==> src/rtl/seg_scan_ctrl_if.sv <==
// seg_scan_ctrl_if: connects the timer/counter datapath and the LED pin side
// to the 7-segment scan controller.
//   data       hex nibbles, nibble i drives digit i (digit 0 = least significant)
//   dig_mask   1 = digit i may light
//   dp         1 = decimal point of digit i lit
//   lz_en      1 = leading-zero suppression on
//   led_en     active-low digit enables (at most one bit low)
//   led_seg    active-low segments, bit7 = dp, bits6:0 = g..a
//   frame_tick one-cycle pulse when a new frame is captured
// master = datapath/pin side, slave = scan controller.
interface seg_scan_ctrl_if #(
  parameter int unsigned N_DIG = 8
);
  logic [4*N_DIG-1:0] data;
  logic [N_DIG-1:0]   dig_mask;
  logic [N_DIG-1:0]   dp;
  logic               lz_en;
  logic [N_DIG-1:0]   led_en;
  logic [7:0]         led_seg;
  logic               frame_tick;

  modport master (
    output data, dig_mask, dp, lz_en,
    input  led_en, led_seg, frame_tick
  );

  modport slave (
    input  data, dig_mask, dp, lz_en,
    output led_en, led_seg, frame_tick
  );
endinterface

==> src/rtl/seg_scan_ctrl.sv <==
// seg_scan_ctrl: time-multiplexed scan controller for a common-anode
// 7-segment bank. Inputs are captured once per frame so a frame never mixes
// old and new digits; each digit slot starts with a blanking interval to
// suppress ghosting. All outputs are registered (one cycle behind cnt/idx).
// Ports:
//   clk  system clock
//   rst  synchronous, active-high reset
//   bus  seg_scan_ctrl_if slave modport (data/mask/dp/lz_en in, LED out)
module seg_scan_ctrl #(
  parameter int unsigned N_DIG     = 8,
  parameter int unsigned SCAN_DIV  = 100000,
  parameter int unsigned BLANK_CYC = 1000
) (
  input  logic           clk,
  input  logic           rst,
  seg_scan_ctrl_if.slave bus
);

  localparam int unsigned CNT_W = $clog2(SCAN_DIV);
  localparam int unsigned IDX_W = (N_DIG > 2) ? $clog2(N_DIG) : 1;
  localparam logic [CNT_W-1:0] CNT_LAST = CNT_W'(SCAN_DIV - 1);
  localparam logic [CNT_W-1:0] CNT_SHOW = CNT_W'(BLANK_CYC);
  localparam logic [IDX_W-1:0] IDX_LAST = IDX_W'(N_DIG - 1);

  typedef enum logic {
    PH_BLANK,
    PH_SHOW
  } phase_t;

  logic [CNT_W-1:0]   cnt;
  logic [IDX_W-1:0]   idx;

  // Frame registers
  logic [4*N_DIG-1:0] f_data;
  logic [N_DIG-1:0]   f_mask;
  logic [N_DIG-1:0]   f_dp;
  logic [N_DIG-1:0]   f_supp;

  phase_t             phase;
  logic               frame_end;
  logic [N_DIG-1:0]   supp_nxt;
  logic [3:0]         cur_nib;
  logic               cur_vis;
  logic [N_DIG-1:0]   en_nxt;
  logic [7:0]         seg_nxt;

  function automatic logic [6:0] hex7(input logic [3:0] n);
    case (n)
      4'h0: hex7 = 7'h3F;  4'h1: hex7 = 7'h06;
      4'h2: hex7 = 7'h5B;  4'h3: hex7 = 7'h4F;
      4'h4: hex7 = 7'h66;  4'h5: hex7 = 7'h6D;
      4'h6: hex7 = 7'h7D;  4'h7: hex7 = 7'h07;
      4'h8: hex7 = 7'h7F;  4'h9: hex7 = 7'h6F;
      4'hA: hex7 = 7'h77;  4'hB: hex7 = 7'h7C;
      4'hC: hex7 = 7'h39;  4'hD: hex7 = 7'h5E;
      4'hE: hex7 = 7'h79;  default: hex7 = 7'h71;
    endcase
  endfunction

  always_comb begin
    logic any_nz;
    phase     = (cnt < CNT_SHOW) ? PH_BLANK : PH_SHOW;
    frame_end = (cnt == CNT_LAST) && (idx == IDX_LAST);

    // Walk from the most significant digit down; a digit is suppressed
    // until the first non-zero nibble at or above it is seen. Digit 0 never is.
    any_nz   = 1'b0;
    supp_nxt = '0;
    for (int unsigned k = 0; k < N_DIG; k++) begin
      any_nz = any_nz | (|bus.data[4*(N_DIG-1-k) +: 4]);
      supp_nxt[N_DIG-1-k] = bus.lz_en & ~any_nz & (k != N_DIG - 1);
    end

    cur_nib = f_data[{idx, 2'b00} +: 4];
    cur_vis = f_mask[idx] & ~f_supp[idx];

    en_nxt  = '1;
    seg_nxt = '1;
    if (phase == PH_SHOW && cur_vis) begin
      en_nxt[idx] = 1'b0;
      seg_nxt     = {~f_dp[idx], ~hex7(cur_nib)};
    end
  end

  always_ff @(posedge clk) begin
    if (rst) begin
      cnt            <= '0;
      idx            <= '0;
      f_data         <= '0;
      f_mask         <= '0;
      f_dp           <= '0;
      f_supp         <= '0;
      bus.led_en     <= '1;
      bus.led_seg    <= '1;
      bus.frame_tick <= 1'b0;
    end else begin
      bus.frame_tick <= frame_end;
      bus.led_en     <= en_nxt;
      bus.led_seg    <= seg_nxt;
      if (cnt == CNT_LAST) begin
        cnt <= '0;
        if (idx == IDX_LAST) begin
          idx    <= '0;
          f_data <= bus.data;
          f_mask <= bus.dig_mask;
          f_dp   <= bus.dp;
          f_supp <= supp_nxt;
        end else begin
          idx <= idx + 1'b1;
        end
      end else begin
        cnt <= cnt + 1'b1;
      end
    end
  end

endmodule

==> src/flat_wrapper.sv <==
// flat-port wrapper written by rule: the top's interface ports become plain ports
module seg_scan_ctrl_flat 
#(
  parameter int unsigned N_DIG     = 8,
  parameter int unsigned SCAN_DIV  = 100000,
  parameter int unsigned BLANK_CYC = 1000
)
  (clk, rst, bus_data, bus_dig_mask, bus_dp, bus_lz_en, bus_led_en, bus_led_seg, bus_frame_tick);
  seg_scan_ctrl_if #(.N_DIG(N_DIG)) bus_i ();
  input  logic clk;
  input  logic rst;
  input wire logic [$bits(bus_i.data)-1:0] bus_data;
  input wire logic [$bits(bus_i.dig_mask)-1:0] bus_dig_mask;
  input wire logic [$bits(bus_i.dp)-1:0] bus_dp;
  input wire logic [$bits(bus_i.lz_en)-1:0] bus_lz_en;
  output wire logic [$bits(bus_i.led_en)-1:0] bus_led_en;
  output wire logic [$bits(bus_i.led_seg)-1:0] bus_led_seg;
  output wire logic [$bits(bus_i.frame_tick)-1:0] bus_frame_tick;
  assign bus_i.data = bus_data;
  assign bus_i.dig_mask = bus_dig_mask;
  assign bus_i.dp = bus_dp;
  assign bus_i.lz_en = bus_lz_en;
  assign bus_led_en = bus_i.led_en;
  assign bus_led_seg = bus_i.led_seg;
  assign bus_frame_tick = bus_i.frame_tick;
  seg_scan_ctrl #(.N_DIG(N_DIG), .SCAN_DIV(SCAN_DIV), .BLANK_CYC(BLANK_CYC)) u_core (.clk(clk), .rst(rst), .bus(bus_i));
endmodule
==> config.mk <==
export PLATFORM = ihp-sg13g2
export DESIGN_NAME = seg_scan_ctrl_flat
export DESIGN_NICKNAME = d
export VERILOG_FILES = /design/src/rtl/seg_scan_ctrl_if.sv /design/src/rtl/seg_scan_ctrl.sv /design/src/flat_wrapper.sv
export SDC_FILE = /design/constraint.sdc
export NUM_CORES = 1
export LEC_CHECK = 0
export BUFFER_PORTS_ARGS = -buffer_cell sg13g2_buf_2
export CAP_MARGIN = 20
export CORE_MARGIN = 35
export CORE_UTILIZATION = 35
export CTS_BUF_LIST = sg13g2_buf_8 sg13g2_buf_16
export CTS_CLUSTER_DIAMETER = 60
export CTS_CLUSTER_SIZE = 6
export DETAILED_ROUTE_END_ITERATION = 12
export HOLD_SLACK_MARGIN = 0.03
export SYNTH_ARGS = -nofsm -noshare
export SYNTH_HDL_FRONTEND = slang
export SYNTH_SLANG_ARGS = --single-unit
==> constraint.sdc <==
create_clock -name clk -period 1.1 [get_ports clk]
set_clock_uncertainty 0.05 [all_clocks]
set_input_delay 0.055 -clock clk [delete_from_list [all_inputs] [get_ports clk]]
set_output_delay 0.055 -clock clk [all_outputs]
set_load 0.05 [all_outputs]
* Word-level counts from Yosys, hierarchy flattened
Memory sizes are Yosys's and may differ from the RTL's. Index checks and enable logic that the tools add are counted.
Storage, ports and cells: bits in latches 0, memories 1, output and inout bits 17, memory bits (writable) 0, word-level logic and storage cells 68, bits in registers 92, memory bits (read-only) 112, bits of input ports 51
Operators by class: equal/unequal tests 2, reduce and logical (&&, ||, !) cells 13, add/subtract/negate cells 2, multiply operators 0, div/mod/pow operators 0, bitwise operators 26, muxes and demuxes 11, shift-type cells 1, magnitude comparators 3
Memory list:
- (name not given) | words 16, bits a word 7, read ports 1, clocked after memory_dff 0, write ports 0, line seg_scan_ctrl.sv:48 | case (n)
Operator list (count):
- $shiftx 32x6->4 | 1
- $reduce_or 4->1 | 7
- $add 17x1->17 const B | 1
- $eq 17x17->1 const B | 1
- $lt 17x10->1 const B | 1
- $not 1->1 | 10
- $bmux 1 s3 | 3
- $and 1x1->1 | 8
- $not 8->8 | 1
- $mux 7 | 1
- $not 7->7 | 1
- $or 1x1->1 | 6
- $mux 1 | 5
- $lt 3x4->1 const B | 1
- $reduce_or 2->1 | 2
- $add 3x1->3 const B | 1
- $demux 1 s3 | 1
- $eq 3x3->1 const B | 1
- $ge 3x1->1 const B | 1
- $logic_and 1x1->1 | 3
- $mux 3 | 1
- $reduce_and 2->1 | 1

* Logic depth before layout (Yosys ltp)
Gate-level depths: netlist (run 1).
depth after elaboration 9, gate-level depth with buffers 8, mapped depth without buffers 5

* Least setup slack after synthesis (run 1)
Ideal clock, no wire load.
kind register -> register, start point reg u_core.idx[0], end point reg u_core.bus.led_en[3] (netlist name), arrival time 1.071 ns, setup slack -0.153 ns, library setup time 0.132 ns, required time 0.918 ns, path buffers 3, period minus slack after synthesis 1.253 ns, stages on the path, launching flop included 8, cell sequence dfrbpq_1 buf_8 buf_2 mux4_1 nand2b_2 a21oi_1 buf_4 nand3_1
Between the ends: word-level cells in the longest chain between the ends 7, elaborated cells between the ends (all ways) 15, classes of those cells order compare: 2; mux: 6; bitwise: 4; reduce/logical: 3
Ends and longest elaborated chain:
- start: declaration | line seg_scan_ctrl.sv:31 | logic [IDX_W-1:0] idx;
- start signal: assignment | line seg_scan_ctrl.sv:109 | idx <= idx + 1'b1;
- $bmux 1 s3 | line seg_scan_ctrl.sv:75 | cur_vis = f_mask[idx] & ~f_supp[idx];
- $mux 1 (implied by the code) | line seg_scan_ctrl.sv:75
- $not 1->1 | line seg_scan_ctrl.sv:75
- $and 1x1->1 | line seg_scan_ctrl.sv:75
- $logic_and 1x1->1 | line seg_scan_ctrl.sv:79 | if (phase == PH_SHOW && cur_vis) begin
- $not 1->1 (no line)
- $reduce_or 2->1 (no line)
Several ways; a longest one is shown, not always the timed one. The select of a mux whose other input is x is not followed. A chain may end at the register's enable or synchronous reset.

* Final worst setup path (run 1)
start point reg u_core.cnt[12], end point reg u_core.f_dp[0]
Between the ends: word-level cells in the longest chain between the ends 2
Ends and longest elaborated chain:
- start: declaration | line seg_scan_ctrl.sv:30 | logic [CNT_W-1:0] cnt;
- start signal: assignment | line seg_scan_ctrl.sv:112 | cnt <= cnt + 1'b1;
- $eq 17x17->1 | line seg_scan_ctrl.sv:100 | if (cnt == CNT_LAST) begin
- $reduce_and 2->1 (no line)
- end signal: assignment | line seg_scan_ctrl.sv:106 | f_dp <= bus.dp;
- end: declaration | line seg_scan_ctrl.sv:36 | logic [N_DIG-1:0] f_dp;
No other way between the ends.

==> impl_metrics.tcl, run 1 <==
set metrics [dict create \
    outcome "complete, but fails checks" \
    violations "fanout limit, setup timing" \
    clock_latency_ns 0.30 \
    drv_fanout 1 \
    fmax_mhz 715.3 \
    required_ns 1.22 \
    cpMostUsedCell "buf_16" \
    place_area_sq_mm 0.01100 \
    crit_slowest_cell "or4_1" \
    nWellTaps 0 \
    ant_nets 0 \
    synth-seq-area-share_pct 50.96 \
    route.detailed.drc 0 \
    ys_seq_elements 92 \
    rsz0062_at_grt "true" \
    hold_path.class "input port to flip-flop" \
    muxShareOfSynthArea_pct 6.607 \
    grt_pass1_wl_um 31940 \
    die_h_um 229.0 \
    fin_tns_setup_ns -18.98 \
    io_pins 68 \
    die_w_um 229.0 \
    fp.dieArea_sq_mm 0.05242 \
    endpoint_kind "flip-flop" \
    power_frac_comb_pct 3.7 \
    drt_pass1_iterations 4 \
    power.share.clock_pct 40.8 \
    cts_buffers 17 \
    maxCapViolCount 0 \
    period_share_pct 127.1 \
    yosys-top-cells-count "92 x dfrbpq_1, 69 x nand3_1, 60 x o21ai_1" \
    synth_comb_area_leader "simple AND/OR/NAND/NOR gates" \
    rows 41 \
    synth_compound_area_share_pct 13.17 \
    irDropWorstVdd_mv 14.60 \
    postLayoutCellArea_sq_mm 0.01333 \
    final_net_count 879 \
    relSlewSlack_pct 88.15 \
    gp_congestion 0.5199 \
    yosysUniqueCellTypes 36 \
    fin_ws_ns -0.2981 \
    avgSynthCellArea_sq_um 18.31 \
    synth_top_flop_cell "dfrbpq_1" \
    synthXorXnorAreaFrac_pct 3.283 \
    clock_path_buffers 2 \
    fill_cells 1322 \
    crit_start "u_core.cnt[12]$_SDFF_PP0_" \
    ys_top_cells_by_area "dfrbpq_1 51%, nand3_1 7.1%, o21ai_1 6.2%, a21oi_1 5.9%, mux4_1 5.2%" \
    power_density_mw_per_mm2 602.6 \
    slew_viol_final 0 \
    grt_pass1_vias 4806 \
    crit_chain "nor4_2 -> nand3_1 -> or4_1 -> buf_8 -> buf_16 -> buf_16 -> o21ai_1 -> a21oi_1" \
    vias 4709 \
    grt_max_degree 17 \
    rr_startpoint "u_core.cnt[12]$_SDFF_PP0_" \
    period_minus_slack_ns 1.398 \
    portBuffers 67 \
    crit_arrival_ns 1.52 \
    cts_sinks 92 \
    drive_gt1_share_pct 21.81 \
    h-tree-depth 4 \
    synthCells 483 \
    yosys.area.top_type "dfrbpq_1" \
    cts_tree "built" \
    path_clk_slew_ns 0.03 \
    whs_ns 0.07622 \
    ctsRootBufferMaster "buf_8" \
    cp_max_fo 8 \
    overflow 0 \
    setup_viol 90 \
    p_seq_share_pct 55.5 \
    worst_pin_slew_ns 0.2972 \
    core_area_sq_mm 0.02462 \
    total_power_mw 8.031 \
    yosysMostFrequentCell "dfrbpq_1" \
    antenna_found_initial 0 \
    viasPerCell 5.613 \
    worstSetupPathType "flip-flop to flip-flop" \
    power_switching_mw 1.197 \
    num_antenna_cells 0 \
    wirelength_um 21010 \
    cpPeakStageDelay_ns 0.22 \
    drt_iter0_drc 264 \
    internal_power_mw 6.834 \
    start_util_pct 35.91 \
    grt_util_all_layers_pct 5.286 \
    avgRoutedWirePerCell_um 25.05 \
    p_leak_nw 813.3 \
    start_kind "flip-flop" \
    dp_hpwl_um 15810 \
    worstHoldStart "rst" \
    area_delta_synth_final_pct 50.70 \
    netlist.area_leader.share_pct 50.96 \
    finalHoldViolations 0 \
    syn-cell-area_sq_mm 0.008843 \
    synthSimpleGateAreaFrac_pct 18.24 \
    ys_warn_count 1 \
    p_sw_share_pct 14.90 \
]
repair_timing:
action,4_1_cts,5_1_grt
endpoints found under the hold margin,51,0
endpoints found under the setup margin,90,90
pin swaps,57,46
setup buffers,26,17
resized for setup,43,34
hold buffers,49,0
placed cells by master (no fill, tap or decap), drive strengths merged, types with 7 or more instances in the layout:
cell         netlist  routed
buf               50     253
tiehi              1      92
nand2b             8       8
a21oi             58      58
inv                7      20
and2               7       7
mux4              12      12
nor2              27      27
dlygate4sd3        0      49
dfrbpq            92      92
mux2               7       7
xnor2             14      14
o21ai             60      60
nand4              9       9
nor2b              8       8
nand3             69      69
nor4              11      11
nand2             12      12
sequential cells by signal, indices dropped and copies added, names as in the netlist, 3 cells and up:
name and count:
u_core.f_data 32, u_core.bus.led_seg 8, u_core.f_supp 7, u_core.f_dp 8, u_core.cnt 17, u_core.idx 3, u_core.f_mask 8, u_core.bus.led_en 8
stage by stage:
| stage | setup WS (ns) | std cells | util, % |
|---|---|---|---|
| 2_1_floorplan | -0.09481 | 574 | - |
| 3_3_place_gp | -0.2360 | 747 | 44.65 |
| 3_5_place_dp | -0.3135 | 747 | 44.65 |
| 4_1_cts | -0.2629 | 840 | 53.01 |
| 5_1_grt | -0.3629 | 839 | 54.12 |
| 6_report | -0.2981 | 839 | 54.12 |
power groups by stage:
stage	sequential, mW	combinational (mW)	clock (mW)
3_5_place_dp	4.50	0.163	0
6_report	4.46	0.294	3.28
5_1_grt	4.45	0.318	3.48
4_1_cts	4.46	0.272	3.34
2_1_floorplan	4.50	0.0700	0
3_3_place_gp	4.50	0.160	0
cells by family (layout without fill, tap and decap cells):
logic type / after synthesis / count (layout)
AND/OR/NAND/NOR: 169 / 169
AO/OA/AOI/OAI: 125 / 125
flip-flops: 92 / 92
buffers and inverters: 57 / 322
XOR/XNOR: 20 / 20
multiplexers: 19 / 19
other: 1 / 92
critical path: cells and delay by family (launching register included):
family / cells / cell delay [ns]
compound gates: 2 / 0.23
buf+inv: 3 / 0.25
flops: 1 / 0.19
simple gates: 3 / 0.55
layer usage:
layer / routed length, um / share of wire, % / up-vias / global-route usage, %
Metal1: - / - / 2446 / -
Metal2: 11940 / 57 / 2124 / 13.85
Metal3: 8397 / 40 / 139 / 7.881
Metal4: 673 / 3.2 / 0 / 0.04146
Metal5: 0 / 0 / - / 0
layout make-up:
cell class	count	area, sq um	share of cell area (%)
sequential	92	4518	33.90
multi-input combinational	333	3808	28.58
timing repair buffer	285	3471	26.04
clock buffer	17	749.3	5.623
tie	92	667.7	5.010
clock inverter	13	70.76	0.5310
inverter	7	41.73	0.3131
worst paths after layout:
kind | end | slack [ns] | depth (start not counted)
min | u_core.f_data[13]$_SDFFE_PP0P_ | 0.08 | 3
max | u_core.f_dp[0]$_SDFFE_PP0P_ | -0.30 | 8
max reg2reg | u_core.f_dp[0]$_SDFFE_PP0P_ | -0.30 | 8
min reg2reg | u_core.f_mask[6]$_SDFFE_PP0P_ | 0.26 | 2
(Power assumes the default switching activity.)
==> run 2: changes to the inputs <==
Settings changed: ABC_AREA from default to 1.
==> impl_metrics.tcl, run 2 <==
set metrics [dict create \
    overflow 0 \
    avgRoutedWirePerCell_um 21.91 \
    start_util_pct 35.90 \
    cts_tree "built" \
    whs_path_depth 3 \
    vias 4532 \
    period_minus_slack_ns 1.402 \
    clock_latency_ns 0.31 \
    final_common_cell "buf_1" \
    slew_viol_final 0 \
    multi_input_area_sq_mm 0.003288 \
    crit_slowest_cell "dfrbpq_2" \
    yosysUniqueCellTypes 25 \
    outcome "complete, but fails checks" \
    cts_buffers 17 \
    path_clk_slew_ns 0.03 \
    fin_ws_ns -0.3018 \
    hold_path.class "input port to flip-flop" \
    synth_top_flop_cell "dfrbpq_1" \
    ctsRootBufferMaster "buf_8" \
    drt_pass1_iterations 4 \
    fp.dieArea_sq_mm 0.04872 \
    rrSetupSlack_ns -0.30 \
    violations "hold timing, fanout limit, setup timing" \
    ant_nets 0 \
    cp_num_buf_inv 5 \
    route.detailed.drc 0 \
    grt_max_degree 17 \
    ys_seq_elements 92 \
    syn-cell-area_sq_mm 0.007951 \
    io_pins 68 \
    irDropWorstVdd_mv 17.07 \
    portBuffers 67 \
    pre_cts_ws_ns -0.4818 \
    gp_congestion 0.5088 \
    drv_fanout 1 \
    final_net_count 957 \
    crit_chain "inv_4 -> nor4_2 -> nand3_1 -> nor2_2 -> nand3_1 -> nor2_2 -> buf_8 -> buf_2 -> buf_16 -> buf_16 -> nand2_2 -> o21ai_1" \
    antenna_found_initial 0 \
    cp_max_fo 8 \
    ys_top_cells_by_area "dfrbpq_1 57%, nand2_1 8.8%, o21ai_1 8.4%, inv_1 5.5%, a21oi_1 3.5%" \
    largest_register_ffs 32 \
    whs_ns -0.09378 \
    avgSynthCellArea_sq_um 15.20 \
    synth-seq-area-share_pct 56.69 \
    final_cell_mix "108 x buf_1, 101 x buf_2, 92 x tiehi" \
    num_antenna_cells 0 \
    h-tree-depth 4 \
    rsz0062_at_grt "true" \
    netlist.area_leader.share_pct 56.69 \
    die_h_um 220.7 \
    yosysMostFrequentCell "nand2_1" \
    p_leak_nw 668.6 \
    yosys.area.top_type "dfrbpq_1" \
    reg_top3 "u_core.f_data: 32 flops, u_core.cnt: 17 flops" \
    ys_warn_count 1 \
    setup_viol 86 \
    clock_path_buffers 2 \
    hold_buffers 49 \
    maxCapViolCount 0 \
    cp_num_cells 12 \
    synthCells 523 \
    area_delta_synth_final_pct 67.25 \
    grt_util_all_layers_pct 5.399 \
    finalHoldViolations 2 \
    grt_pass1_vias 4609 \
    worst_pin_slew_ns 0.3371 \
    dp_hpwl_um 14730 \
    worstSetupPathType "flip-flop to flip-flop" \
    viasPerCell 4.937 \
    crit_arrival_ns 1.54 \
    cpPeakStageDelay_ns 0.20 \
    drt_iter0_drc 196 \
    cts_sinks 92 \
    relSlewSlack_pct 86.56 \
    fmax_mhz 713.4 \
    yosys-top-cells-count "96 x nand2_1, 92 x dfrbpq_1, 80 x inv_1" \
    drive_gt1_share_pct 31.37 \
    period_share_pct 127.4 \
    largest-register "u_core.f_data" \
    endpoint_kind "flip-flop" \
    rows 39 \
    die_w_um 220.7 \
    fill_cells 1120 \
    grt_pass1_wl_um 30040 \
    fin_tns_setup_ns -17.05 \
    reg2regPathDepth 12 \
    seqCellArea_sq_mm 0.004516 \
    crit_family "simple AND/OR/NAND/NOR gates" \
    power_density_mw_per_mm2 607.6 \
    start_kind "flip-flop" \
    wirelength_um 20110 \
    required_ns 1.24 \
    core_area_sq_mm 0.02215 \
    nWellTaps 0 \
]
-- run 2: cell count changes in the layout (fill, tap and decap cells not counted), sizes merged, moves of 12 or more --
cell	change
xnor2	-14
nand2	+87
mux4	-12
inv	+75
a21oi	-27
o21ai	+14
nand3	-43
nor3	+24
-- run 2: cells by family (layout without fill, tap and decap cells) --
| kind of cell | count (synthesis) | count (layout) | synth area share, % |
|---|---|---|---|
| AO/OA/AOI/OAI | 112 | 112 | 13.05 |
| buffers and inverters | 103 | 407 | 7.919 |
| flip-flops | 92 | 92 | 56.69 |
| other | 1 | 92 | 0.09128 |
| AND/OR/NAND/NOR | 215 | 215 | 22.25 |
-- run 2: metrics by stage --
step | instances | utilization [%] | area, sq um | total power [mW]
after detailed placement | 794 | 46.41 | 10280 | 4.679
final | 918 | 60.04 | 13300 | 8.080
after global routing | 918 | 60.04 | 13300 | 8.308
after floorplan | 614 | - | 8733 | 4.566
after CTS | 895 | 57.10 | 12650 | 8.106
after global placement | 793 | 46.38 | 10270 | 4.676
-- run 2: per-layer routing --
| metal | vias to the layer above | GRT usage (%) | wire length (um) |
|---|---|---|---|
| Metal3 | 89 | 8.085 | 8131 |
| Metal2 | 1983 | 14.15 | 11490 |
| Metal4 | 0 | 0 | 494 |
| Metal5 | - | 0 | 0 |
| Metal1 | 2460 | - | - |
-- run 2: worst paths after layout --
check,start,end
min reg2reg,u_core.f_data[29]$_SDFFE_PP0P_,u_core.f_data[29]$_SDFFE_PP0P_
max reg2reg,u_core.cnt[7]$_SDFF_PP0_,u_core.f_data[9]$_SDFFE_PP0P_
max,u_core.cnt[7]$_SDFF_PP0_,u_core.f_data[9]$_SDFFE_PP0P_
min,bus_data[18],u_core.f_data[18]$_SDFFE_PP0P_
-- run 2: repair_timing --
item | CTS | global route
setup buffers | 27 | 34
pin swaps | 27 | 43
endpoints found under the setup margin | 90 | 91
hold endpoints to repair | 54 | 2
gates resized for setup | 91 | 99
-- run 2: power breakdown --
group | internal [mW] | switching, mW
logic | 0.188 | 0.135
clock network | 2.22 | 1.08
registers | 4.45 | 0.00239
-- run 2: cell type report --
type	count	share of cell area, %
Timing Repair Buffer	295	26.21
Tie cell	92	5.021
Sequential cell	92	33.96
Inverter	81	3.875
Clock buffer	17	5.635
Multi-Input combinational cell	327	24.72
Clock inverter	14	0.5731
-- run 2: worst register-to-register path, stage delays in order, from the launching register on --
cell and delay (ns):
dfrbpq_2 0.20, inv_4 0.03, nor4_2 0.13, nand3_1 0.12
nor2_2 0.08, nand3_1 0.11, nor2_2 0.13, buf_8 0.11
buf_2 0.09, buf_16 0.08, buf_16 0.07, nand2_2 0.05
o21ai_1 0.04
==> run 3: changes to the inputs <==
Settings changed: CORE_UTILIZATION 35 to 39.
==> impl_metrics.tcl, run 3 (synthesis results as in run 2) <==
set metrics [dict create \
    outcome "complete, but fails checks" \
    violations "fanout limit, setup timing" \
    setup_viol 90 \
    ant_nets 0 \
    portBuffers 67 \
    power_density_mw_per_mm2 602.7 \
    wl_metal3_um 8393 \
    die_w_um 212.8 \
    final_net_count 961 \
    cp_max_fo 8 \
    whs_path_depth 5 \
    rrSetupSlack_ns -0.31 \
    largest-register "u_core.f_data" \
    period_minus_slack_ns 1.411 \
    whs_endpoint "u_core.f_supp[6]$_SDFFE_PP0P_" \
    drt_pass1_iterations 4 \
    wl_metal2_um 11170 \
    postLayoutCellArea_sq_mm 0.01339 \
    cts_buffers 17 \
    io_pins 68 \
    place_area_sq_mm 0.01037 \
    die_h_um 212.8 \
    drv_fanout 1 \
    vias 4690 \
    worstHoldStart "bus_data[25]" \
    nWellTaps 0 \
    antenna_found_initial 0 \
    area_delta_synth_final_pct 68.44 \
    p_leak_nw 525.8 \
    hold_path.class "input port to flip-flop" \
    h-tree-depth 4 \
    grt_pass1_wl_um 30200 \
    fin_ws_ns -0.3112 \
    reg2regPathDepth 13 \
    start_kind "flip-flop" \
    grt_max_degree 17 \
    final_cell_mix "116 x buf_1, 95 x buf_2, 92 x tiehi" \
    start_util_pct 39.88 \
    rows 37 \
    route.metal4.wl_um 954 \
    pre_cts_ws_ns -0.2873 \
    gp_congestion 0.5127 \
    rsz0062_at_grt "true" \
    total_power_mw 8.071 \
    grt_pass1_vias 4716 \
    relSlewSlack_pct 88.58 \
    finalHoldViolations 0 \
    worstSetupPathType "flip-flop to flip-flop" \
    period_share_pct 128.3 \
    avgRoutedWirePerCell_um 22.27 \
    drt_iter0_drc 239 \
    endpoint_kind "flip-flop" \
    slew_viol_final 0 \
    cts_sinks 92 \
    whs_ns 0.03969 \
    grt_util_all_layers_pct 5.786 \
    core_area_sq_mm 0.01994 \
    worst_pin_slew_ns 0.2864 \
    viasPerCell 5.081 \
    path_clk_slew_ns 0.03 \
    fmax_mhz 708.6 \
    clock_path_buffers 2 \
    cts_tree "built" \
    wirelength_um 20560 \
    reg_top3 "u_core.f_data: 32 flops, u_core.cnt: 17 flops" \
    irDropWorstVdd_mv 6.908 \
    num_antenna_cells 0 \
    crit_arrival_ns 1.52 \
    maxCapViolCount 0 \
    ctsRootBufferMaster "buf_8" \
    route.detailed.drc 0 \
    final_common_cell "buf_1" \
    fp.dieArea_sq_mm 0.04528 \
    worstReg2RegEnd "u_core.f_dp[3]$_SDFFE_PP0P_" \
    drive_gt1_share_pct 32.50 \
    required_ns 1.21 \
    overflow 0 \
    clock_latency_ns 0.30 \
    largest_register_ffs 32 \
    fill_cells 940 \
    dp_hpwl_um 14550 \
    rr_startpoint "u_core.cnt[3]$_SDFF_PP0_" \
]
[run 3: layer usage]
layer	vias to the layer above	share of wire, %	GRT usage [%]
Metal1	2473	-	-
Metal3	136	41	8.920
Metal5	-	0.20	0
Metal2	2078	54	14.72
Metal4	3	4.6	0.1051
[run 3: report_power, final]
| part | internal [mW] | switching, mW |
|---|---|---|
| combinational | 0.194 | 0.141 |
| sequential | 4.45 | 0.00284 |
| clock | 2.22 | 1.06 |
| total | 6.86 | 1.21 |
[run 3: worst max-delay path by stage]
stage                                  start                            end  slack (ns)
floorplan           u_core.cnt[0]$_SDFF_PP0_      u_core.cnt[16]$_SDFF_PP0_       -0.22
global placement    u_core.cnt[7]$_SDFF_PP0_  u_core.f_mask[4]$_SDFFE_PP0P_       -0.26
detailed placement  u_core.cnt[7]$_SDFF_PP0_  u_core.f_mask[2]$_SDFFE_PP0P_       -0.29
CTS                 u_core.cnt[0]$_SDFF_PP0_      u_core.cnt[15]$_SDFF_PP0_       -0.26
global route        u_core.cnt[3]$_SDFF_PP0_    u_core.f_dp[3]$_SDFFE_PP0P_       -0.43
finish              u_core.cnt[3]$_SDFF_PP0_    u_core.f_dp[3]$_SDFFE_PP0P_       -0.31
[run 3: metrics by stage]
step                      utilization (%)  setup TNS [ns]  cells
final                               67.17          -18.72    923
after global routing                67.17          -28.02    923
after CTS                           63.87          -16.90    907
after detailed placement            52.02          -19.14    799
after global placement              52.02          -15.78    799
after floorplan                         -          -9.758    614
[run 3: area by class of cell]
cell class / instances / area [sq um] / area share, %
Clock buffer: 17 / 749.3 / 5.595
Clock inverter: 15 / 81.65 / 0.6097
Inverter: 81 / 513.5 / 3.834
Multi-Input combinational cell: 327 / 3319 / 24.78
Sequential cell: 92 / 4520 / 33.75
Tie cell: 92 / 667.7 / 4.986
Timing Repair Buffer: 299 / 3542 / 26.45
[run 3: critical path: stages (launching register included)]
cell and delay (ns):
dfrbpq_1 0.19, inv_2 0.04, nor3_2 0.10, buf_1 0.10
nand2_2 0.06, nor2_2 0.07, nand3_1 0.11, buf_2 0.11
nor2_2 0.08, buf_2 0.11, buf_8 0.08, buf_16 0.07
nand2_2 0.05, o21ai_1 0.04
[run 3: what timing repair did]
action,in CTS,in global routing
pin swaps,24,47
endpoints found under the hold margin,55,0
endpoints found under the setup margin,90,91
setup buffers,46,35
hold buffers,50,0
gates resized for setup,110,90
